**config.mk**
```make
export PLATFORM = ihp-sg13g2
export DESIGN_NAME = div_ctrl
export DESIGN_NICKNAME = d
export VERILOG_FILES = /design/src/rtl/div_ctrl_pkg.sv /design/src/rtl/div_ctrl.sv
export SDC_FILE = /design/constraint.sdc
export NUM_CORES = 1
export LEC_CHECK = 0
export BUFFER_PORTS_ARGS = -buffer_cell sg13g2_buf_4
export CAP_MARGIN = 20
export CORE_ASPECT_RATIO = 1.75
export CORE_MARGIN = 22
export CORE_UTILIZATION = 49
export DETAILED_ROUTE_END_ITERATION = 6
export GPL_TIMING_DRIVEN = 0
export MAX_ROUTING_LAYER = Metal4
export PLACE_DENSITY = 0.8
export SLEW_MARGIN = 40
export SYNTH_ARGS = -nofsm -noshare
export SYNTH_HDL_FRONTEND = slang
export SYNTH_SLANG_ARGS = --single-unit
```
**constraint.sdc**
```tcl
create_clock -name clk -period 1.3 [get_ports clk]
set_input_delay 0 -clock clk [delete_from_list [all_inputs] [get_ports clk]]
set_output_delay 0 -clock clk [all_outputs]
set_load 0.05 [all_outputs]
```
**src/rtl/div_ctrl_pkg.sv**
```systemverilog
// ---------------------------------------------------------------------------
// div_ctrl_pkg: state encoding and widths shared by the divider sequencer.
// rev 1.0
// ---------------------------------------------------------------------------
`default_nettype none

package div_ctrl_pkg;

  typedef enum logic [1:0] {
    DC_IDLE  = 2'd0,
    DC_RUN   = 2'd1,
    DC_HOLD  = 2'd2,
    DC_DRAIN = 2'd3
  } dc_state_e;

  localparam int DIV_RESULT_W = 64;
  localparam int DIV_OP_W     = 32;

endpackage

`default_nettype wire

```
**src/rtl/div_ctrl.sv**
```systemverilog
// ---------------------------------------------------------------------------
// div_ctrl: EX-stage sequencer driving the iterative divider start/cancel
// handshake, holding the HI/LO result until EX advances. rev 1.0
// ---------------------------------------------------------------------------
`default_nettype none

module div_ctrl
  import div_ctrl_pkg::*;
#(
  parameter int TIMEOUT = 64
) (
  input  logic                    clk,
  input  logic                    rst_n,
  input  logic                    div_req_i,
  input  logic                    signed_i,
  input  logic [DIV_OP_W-1:0]     opa_i,
  input  logic [DIV_OP_W-1:0]     opb_i,
  input  logic                    flush_i,
  input  logic                    ex_stall_i,
  output logic                    div_start_o,
  output logic                    div_cancel_o,
  output logic                    div_signed_o,
  output logic [DIV_OP_W-1:0]     div_opa_o,
  output logic [DIV_OP_W-1:0]     div_opb_o,
  input  logic [DIV_RESULT_W-1:0] div_result_i,
  input  logic                    div_ready_i,
  output logic                    stall_req_o,
  output logic                    hilo_we_o,
  output logic [DIV_OP_W-1:0]     hi_o,
  output logic [DIV_OP_W-1:0]     lo_o,
  output logic                    timeout_o
);

  localparam int              CNT_W    = (TIMEOUT > 1) ? $clog2(TIMEOUT) : 1;
  localparam logic [CNT_W-1:0] CNT_LAST = CNT_W'(TIMEOUT - 1);

  if (TIMEOUT < 40) begin : g_bad_timeout
    $error("div_ctrl: TIMEOUT must be at least 40");
  end

  dc_state_e               state;
  logic [CNT_W-1:0]        wd_cnt;
  logic                    drain_cnt;
  logic [DIV_RESULT_W-1:0] result;
  logic                    wd_last;

  assign wd_last = (wd_cnt == CNT_LAST);

  always_ff @(posedge clk or negedge rst_n) begin
    if (!rst_n) begin
      state        <= DC_IDLE;
      wd_cnt       <= '0;
      drain_cnt    <= 1'b0;
      result       <= '0;
      div_signed_o <= 1'b0;
      div_opa_o    <= '0;
      div_opb_o    <= '0;
    end else begin
      unique case (state)
        DC_IDLE: begin
          if (div_req_i && !flush_i) begin
            if (opb_i != '0) begin
              div_signed_o <= signed_i;
              div_opa_o    <= opa_i;
              div_opb_o    <= opb_i;
              wd_cnt       <= '0;
              state        <= DC_RUN;
            end else begin
              // Zero divisor never reaches the divider; HI/LO read back as 0.
              result <= '0;
              state  <= DC_HOLD;
            end
          end
        end
        DC_RUN: begin
          wd_cnt <= wd_cnt + CNT_W'(1);
          if (flush_i) begin
            drain_cnt <= 1'b0;
            state     <= DC_DRAIN;
          end else if (div_ready_i) begin
            result <= div_result_i;
            state  <= DC_HOLD;
          end else if (wd_last) begin
            drain_cnt <= 1'b0;
            state     <= DC_DRAIN;
          end
        end
        DC_HOLD: begin
          if (flush_i || !ex_stall_i) begin
            state <= DC_IDLE;
          end
        end
        DC_DRAIN: begin
          // Two cancel cycles cover both the ON->FREE and ZERO->END->FREE exits.
          if (drain_cnt) begin
            state <= DC_IDLE;
          end else begin
            drain_cnt <= 1'b1;
          end
        end
      endcase
    end
  end

  assign div_start_o  = (state == DC_RUN);
  assign div_cancel_o = (state == DC_DRAIN);
  assign hilo_we_o    = (state == DC_HOLD) && !flush_i;
  assign timeout_o    = (state == DC_RUN) && !flush_i && !div_ready_i && wd_last;
  assign hi_o         = result[DIV_RESULT_W-1:DIV_OP_W];
  assign lo_o         = result[DIV_OP_W-1:0];

  always_comb begin
    stall_req_o = 1'b0;
    if (rst_n) begin
      unique case (state)
        DC_IDLE: stall_req_o = div_req_i && !flush_i;
        DC_RUN:  stall_req_o = 1'b1;
        default: stall_req_o = 1'b0;
      endcase
    end
  end

endmodule

`default_nettype wire
```
==> flow_metrics.py, run 1 <==
metrics = {
    "finish": {
        "fin_nets": 1171,
        "drive_above_1_share_pct": 36.88,
        "seqCellArea_sq_um": 6771,
        "fillers": 467,
        "antenna_cells": 0,
        "multi_input_area_sq_um": 3244,
        "syn_to_final_growth_pct": 78.51,
    },
    "logic_synthesis": {
        "syn_nets": 643,
        "synth.distinct_cells": 24,
        "synth-seq-cells": 138,
        "yosysTopAreaCell": "dfrbpq_1",
        "synth_area_per_cell_sq_um": 21.34,
        "synth_seq_area_share_pct": 62.36,
        "syn_inst": 508,
        "yosys_warnings": 1,
        "synth_top_area_share_pct": 62.36,
        "mappedNetlistArea_sq_um": 10840,
        "ys_top_cells_by_area": "dfrbpq_1 62%, mux2_1 12%, a22oi_1 7.0%, o21ai_1 6.2%, inv_1 3.5%",
    },
    "global_routing": {
        "grt_pass1_vias": 6630,
        "track_usage_pct": 19.22,
        "grt_max_degree": 17,
        "antenna_found_initial": 0,
        "grt_overflow": 0,
        "grt_pass1_wl_um": 56330,
    },
    "floorplanning": {
        "taps": 0,
        "start_util_pct": 50.08,
        "pin_count": 269,
        "die_area_sq_um": 37670,
        "die_w_um": 156.5,
        "die_y_um": 240.8,
        "placementRows": 51,
        "core_area_sq_um": 21650,
    },
    "clock_network": {
        "clock_path_buffers": 3,
        "cts_tree": "done",
        "cts.clk_slew.worst_paths_ps": 20,
        "cts_root_buf": "buf_8",
        "numCtsBuffers": 49,
        "clock-sinks": 138,
        "clk_latency_ps": 370,
        "htree_levels": 5,
    },
    "sta": {
        "drv_slew": 0,
        "rsz0062_at_grt": "true",
        "hold_viol": 0,
        "layout_setup_ws_ps": -26.96,
        "finalSetupViolations": 3,
        "clock.fmax_ghz": 0.7536,
        "max-slew-margin-rel_pct": 85.29,
        "skew_ps": 14.27,
        "whs_ps": 38.40,
        "period_minus_slack_ps": 1327,
        "worstMarginPinSlew_ps": 368.9,
        "fin_crit_sh_pct": 102.1,
        "drv_fanout": 1,
    },
    "worst_setup_path": {
        "path_cells": "and4_1 -> nand3_1 -> buf_2 -> buf_1 -> buf_1 -> buf_1 -> buf_1 -> and2_1 -> a21o_1",
        "crit_top_cell": "buf_1",
        "crit_fanout": 4,
        "worstPathArrival_ps": 1580,
        "max_stage_delay_ps": 210,
        "end_kind": "register",
        "cp_slowest_cell": "and4_1",
        "cp-start-kind": "register",
        "worstPathRequired_ps": 1550,
        "crit_family": "simple AND/OR/NAND/NOR gates",
        "crit_buf_inv": 5,
        "critPathKind": "reg2reg",
    },
    "drt": {
        "drtIter0Drc": 644,
        "vias": 6674,
        "routedLengthmetal2_um": 20330,
        "drtAntennaViolNets": 0,
        "wl_per_cell_um": 39.56,
        "dr_wl_metal4_um": 3463,
        "routed_via_density": 6.393,
        "route.metal3.wl_um": 17500,
        "drt_pass1_iterations": 5,
        "route.detailed.drc": 0,
        "totalWireLength_um": 41300,
    },
    "pwr": {
        "power_per_cell_area_nw_per_um2": 1183,
        "ir_worst_vdd_mv": 17.91,
        "pwr-share-comb_pct": 37.8,
        "power_frac_seq_pct": 38.9,
        "switching_share_pct": 33.65,
        "internal-power_mw": 15.19,
        "leakage_nw": 424.0,
        "p_switching_mw": 7.707,
        "p_clk_share_pct": 23.3,
    },
    "placement": {
        "place_congestion": 0.7901,
        "dpl.hpwl_um": 25370,
        "numPortBuffers": 267,
        "dp_slack_ps": -793.8,
    },
    "outcome": {
        "status": "complete, but fails checks",
        "violations": "fanout limit, setup timing",
    },
    "run": {
        "maxCapViolCount": 0,
    },
    "min_path": {
        "min_path_type": "in2reg",
    },
}
layout make-up:
| class | count | share of cell area, % |
|---|---|---|
| inverter | 69 | 1.969 |
| sequential | 138 | 34.98 |
| multi-input combinational | 266 | 16.76 |
| timing repair buffer | 480 | 35.77 |
| buffer | 32 | 2.465 |
| clock buffer | 49 | 7.771 |
| clock inverter | 10 | 0.2812 |
placed cells by master (no fill, tap or decap):
cell type,count
mux2_1,70
dfrbpq_1,132
buf_8,42
a22oi_1,70
inv_4,1
buf_2,27
and2_1,4
nor2_1,8
nor2b_1,2
buf_4,279
nor4_2,3
buf_1,58
buf_16,23
and3_1,1
nand3b_1,1
dfrbpq_2,6
o21ai_1,74
and4_1,3
dlygate4sd3_1,132
nand2b_1,2
nor2b_2,2
nand3_1,2
nand2_1,8
a21oi_1,4
nor4_1,6
a21oi_2,1
a21o_1,2
nand4_1,2
nor2_2,1
inv_1,78
logic make-up (layout without fill, tap and decap cells):
family	after synthesis	in the layout	synth area share [%]
and+or+nand+nor	45	45	4.084
muxes	70	70	11.72
DFF	138	138	62.36
buffers and inverters	104	640	7.984
AOI/OAI and AO/OA	151	151	13.85
flip-flops by register name, indices dropped and copies added (netlist names):
register and cells:
result 64, div_opa_o 32, div_opb_o 32, wd_cnt 6, state 2, div_signed_o 1
drain_cnt 1
cells in the mapped netlist:
| library cell | instances |
|---|---|
| a22oi_1 | 70 |
| buf_8 | 3 |
| buf_16 | 4 |
| buf_1 | 12 |
| a21oi_1 | 5 |
| nand2b_1 | 2 |
| nand3b_1 | 1 |
| buf_2 | 15 |
| nand4_1 | 2 |
| nor4_2 | 2 |
| buf_4 | 1 |
| inv_1 | 69 |
| and2_1 | 4 |
| mux2_1 | 70 |
| o21ai_1 | 74 |
| and4_1 | 3 |
| nand2_1 | 8 |
| nand3_1 | 2 |
| dfrbpq_1 | 138 |
| and3_1 | 1 |
| nor2_1 | 9 |
| a21o_1 | 2 |
| nor2b_1 | 4 |
| nor4_1 | 7 |
power groups by stage:
stage	Combinational, mW	Clock, mW	Sequential, mW
floorplan	2.05	0	11.2
global placement	7.45	0	8.69
detailed placement	7.78	0	8.75
CTS	8.15	5.22	8.77
global route	9.01	5.52	9.01
finish	8.67	5.33	8.91
layer usage:
metal	global-route usage, %	vias up	share of wire [%]
Metal4	0.6633	0	8.4
Metal2	36.28	3267	49
Metal1	-	2976	-
Metal3	20.39	431	42
Metal5	-	-	0
stage by stage:
| stage | utilization (%) | std cells | power (mW) | TNS [ps] | area (sq um) |
|---|---|---|---|---|---|
| 6_report | 89.39 | 1044 | 22.90 | -29.28 | 19360 |
| 5_1_grt | 89.39 | 1044 | 23.55 | -462.9 | 19360 |
| 4_1_cts | 88.22 | 1028 | 22.14 | 0 | 19100 |
| 3_5_place_dp | 69.88 | 830 | 16.52 | -49480 | 15130 |
| 3_3_place_gp | 68.04 | 775 | 16.14 | 0 | 14730 |
| 2_1_floorplan | - | 508 | 13.23 | 0 | 10860 |
worst register-to-register path, stage delays in order, from the launching register on:
cell	delay [ps]
dfrbpq_2	190
and4_1	210
nand3_1	210
buf_2	130
buf_1	60
buf_1	70
buf_1	70
buf_1	80
and2_1	90
a21o_1	110
final timing paths:
path | start | end | slack (ps) | cells after the start
max reg2reg | wd_cnt[2]$_DFFE_PN0P_ | wd_cnt[5]$_DFFE_PN0P_ | -30 | 9
min | opb_i[4] | state[1]$_DFFE_PN0P_ | 40 | 5
min in group asynchronous | rst_n | result[62]$_DFFE_PN0P_ | 170 | 3
max | wd_cnt[2]$_DFFE_PN0P_ | wd_cnt[5]$_DFFE_PN0P_ | -30 | 9
min reg2reg | result[53]$_DFFE_PN0P_ | result[53]$_DFFE_PN0P_ | 310 | 2
max in group asynchronous | rst_n | result[56]$_DFFE_PN0P_ | 340 | 6
what timing repair did:
action	CTS	global route
cloned	0	0
hold buffers	132	0
setup endpoints to repair	116	102
pin swaps	5	6
endpoints found under the hold margin	131	0
setup buffers	9	18
resized for setup	49	26
Power figures use the tool's default switching activity.
==> run 2, diff against run 1 <==
Settings changed: CORE_UTILIZATION 49 to 44, PLACE_DENSITY 0.8 to 0.75.
Clock period 1.3 ns to 1.1 ns, I/O delays scaled along.
==> flow_metrics.py, run 2 (synthesis results as in run 1) <==
metrics = {
    "outcome": {
        "status": "complete, but fails checks",
        "violations": "fanout limit, setup timing",
    },
    "floorplanning": {
        "core_area_sq_um": 24200,
        "taps": 0,
        "die_area_sq_um": 40940,
        "start_util_pct": 44.80,
        "pin_count": 269,
        "placementRows": 54,
        "die_w_um": 162.7,
        "die_y_um": 251.7,
    },
    "drt": {
        "routed_via_density": 6.239,
        "drt_pass1_iterations": 5,
        "routedLengthmetal2_um": 22220,
        "route.detailed.drc": 0,
        "wl_per_cell_um": 38.79,
        "drtIter0Drc": 462,
        "totalWireLength_um": 40660,
        "dr_wl_metal4_um": 2340,
        "drtAntennaViolNets": 0,
        "route.metal3.wl_um": 16100,
        "vias": 6538,
    },
    "finish": {
        "postLayoutCellArea_sq_um": 20110,
        "instances_no_fill": 1048,
        "fin_nets": 1175,
        "final_cell_mix": "272 x buf_4, 133 x dlygate4sd3_1, 132 x dfrbpq_1",
        "antenna_cells": 0,
        "mostFrequentLayoutCell": "buf_4",
        "top_register": "result",
        "reg_top3": "result: 64 flops, div_opa_o: 32 flops, div_opb_o: 32 flops",
        "drive_above_1_share_pct": 38.36,
        "largest_reg_flops": 64,
        "syn_to_final_growth_pct": 85.46,
        "final_util_pct": 83.09,
    },
    "worst_setup_path": {
        "crit_buf_inv": 6,
        "critPathKind": "in2reg",
        "crit_fanout": 8,
        "crit_top_cell": "buf_16",
        "worstPathRequired_ps": 1340,
        "worstPathArrival_ps": 1520,
        "rr_endpoint": "div_opa_o[6]$_DFFE_PN0P_",
        "max_stage_delay_ps": 330,
        "cp_slowest_cell": "nor4_1",
        "path_cells": "buf_4 -> nor4_1 -> nand4_1 -> o21ai_1 -> buf_4 -> buf_16 -> buf_16 -> buf_16 -> buf_16 -> mux2_1",
        "r2r-start": "state[1]$_DFFE_PN0P_",
        "ff2ff_setup_slack_ps": -120,
        "ff2ff_path_depth": 9,
        "end_kind": "register",
        "cp-start-kind": "input port",
        "crit_family": "simple AND/OR/NAND/NOR gates",
    },
    "global_routing": {
        "track_usage_pct": 17.04,
        "antenna_found_initial": 0,
        "grt_pass1_wl_um": 54680,
        "grt_pass1_vias": 6581,
        "grt_overflow": 0,
        "grt_max_degree": 17,
    },
    "sta": {
        "whs_ps": 32.25,
        "clock.fmax_ghz": 0.7775,
        "fin_tns_setup_ps": -8302,
        "rsz0062_at_grt": "true",
        "fin_crit_sh_pct": 116.9,
        "finalSetupViolations": 74,
        "skew_ps": 8.907,
        "hold_viol": 0,
        "layout_setup_ws_ps": -186.1,
        "drv_slew": 0,
        "period_minus_slack_ps": 1286,
        "worstMarginPinSlew_ps": 360.2,
        "drv_fanout": 1,
        "max-slew-margin-rel_pct": 85.63,
    },
    "min_path": {
        "min_to": "state[1]$_DFFE_PN0P_",
        "min_path_type": "in2reg",
        "worstHoldStart": "opb_i[4]",
        "hold_depth": 5,
    },
    "placement": {
        "dp_slack_ps": -965.3,
        "numPortBuffers": 267,
        "placed_area_sq_um": 15130,
        "dpl.hpwl_um": 24700,
        "place_congestion": 0.7673,
        "dp_cells": 830,
    },
    "clock_network": {
        "numCtsBuffers": 49,
        "cts_root_buf": "buf_8",
        "clk_latency_ps": 370,
        "cts.clk_slew.worst_paths_ps": 30,
        "clock-sinks": 138,
        "clock_path_buffers": 3,
        "cts_tree": "done",
        "htree_levels": 5,
    },
    "pwr": {
        "leakage_nw": 545.4,
        "power_per_cell_area_nw_per_um2": 1375,
        "ir_worst_vdd_mv": 21.46,
        "p_total_mw": 27.66,
    },
    "run": {
        "maxCapViolCount": 0,
    },
}
run 2: cell count changes in the layout (fill, tap and decap cells not counted), sizes merged:
cell and delta:
dlygate4sd3 +1, buf +3
run 2: worst max path at each step:
| stage | start | to | cells after the start |
|---|---|---|---|
| 6_report | opb_i[27] | div_opa_o[6]$_DFFE_PN0P_ | 10 |
| 5_1_grt | opb_i[27] | div_opa_o[6]$_DFFE_PN0P_ | 10 |
| 4_1_cts | state[1]$_DFFE_PN0P_ | timeout_o | 5 |
| 3_5_place_dp | opb_i[10] | div_opa_o[14]$_DFFE_PN0P_ | 10 |
| 3_3_place_gp | opb_i[10] | div_opb_o[29]$_DFFE_PN0P_ | 8 |
| 2_1_floorplan | state[1]$_DFFE_PN0P_ | result[10]$_DFFE_PN0P_ | 7 |
run 2: repair_timing:
item | 4_1_cts | 5_1_grt
hold buffers | 133 | 0
pin swaps | 6 | 13
setup buffers | 24 | 16
gates resized for setup | 87 | 61
endpoints found under the hold margin | 131 | 0
setup endpoints to repair | 135 | 114
run 2: cell type report:
class	instances	area [sq um]
buffer	29	582.4
clock buffer	49	1504
clock inverter	10	54.43
fill	667	4091
inverter	69	382.8
multi-input combinational	266	3288
sequential	138	6771
timing repair buffer	487	7526
run 2: routing by layer:
metal | track usage, % | part of all wire [%] | vias to the layer above
Metal1 | - | - | 2999
Metal4 | 0.9094 | 5.8 | 0
Metal5 | - | 0 | -
Metal3 | 17.10 | 40 | 292
Metal2 | 33.09 | 55 | 3247
run 2: report_power, final:
| part | switching, mW | internal [mW] |
|---|---|---|
| combinational | 6.12 | 4.72 |
| sequential | 1.06 | 9.45 |
| clock | 1.97 | 4.34 |
| total | 9.16 | 18.5 |
run 2: worst reg2reg max path, stage by stage, from the launching register on:
cell and delay, ps:
dfrbpq_2 220, nor2_2 70, nor2b_2 120, o21ai_1 90, buf_4 110, buf_16 80
buf_16 80, buf_16 80, buf_16 80, mux2_1 180
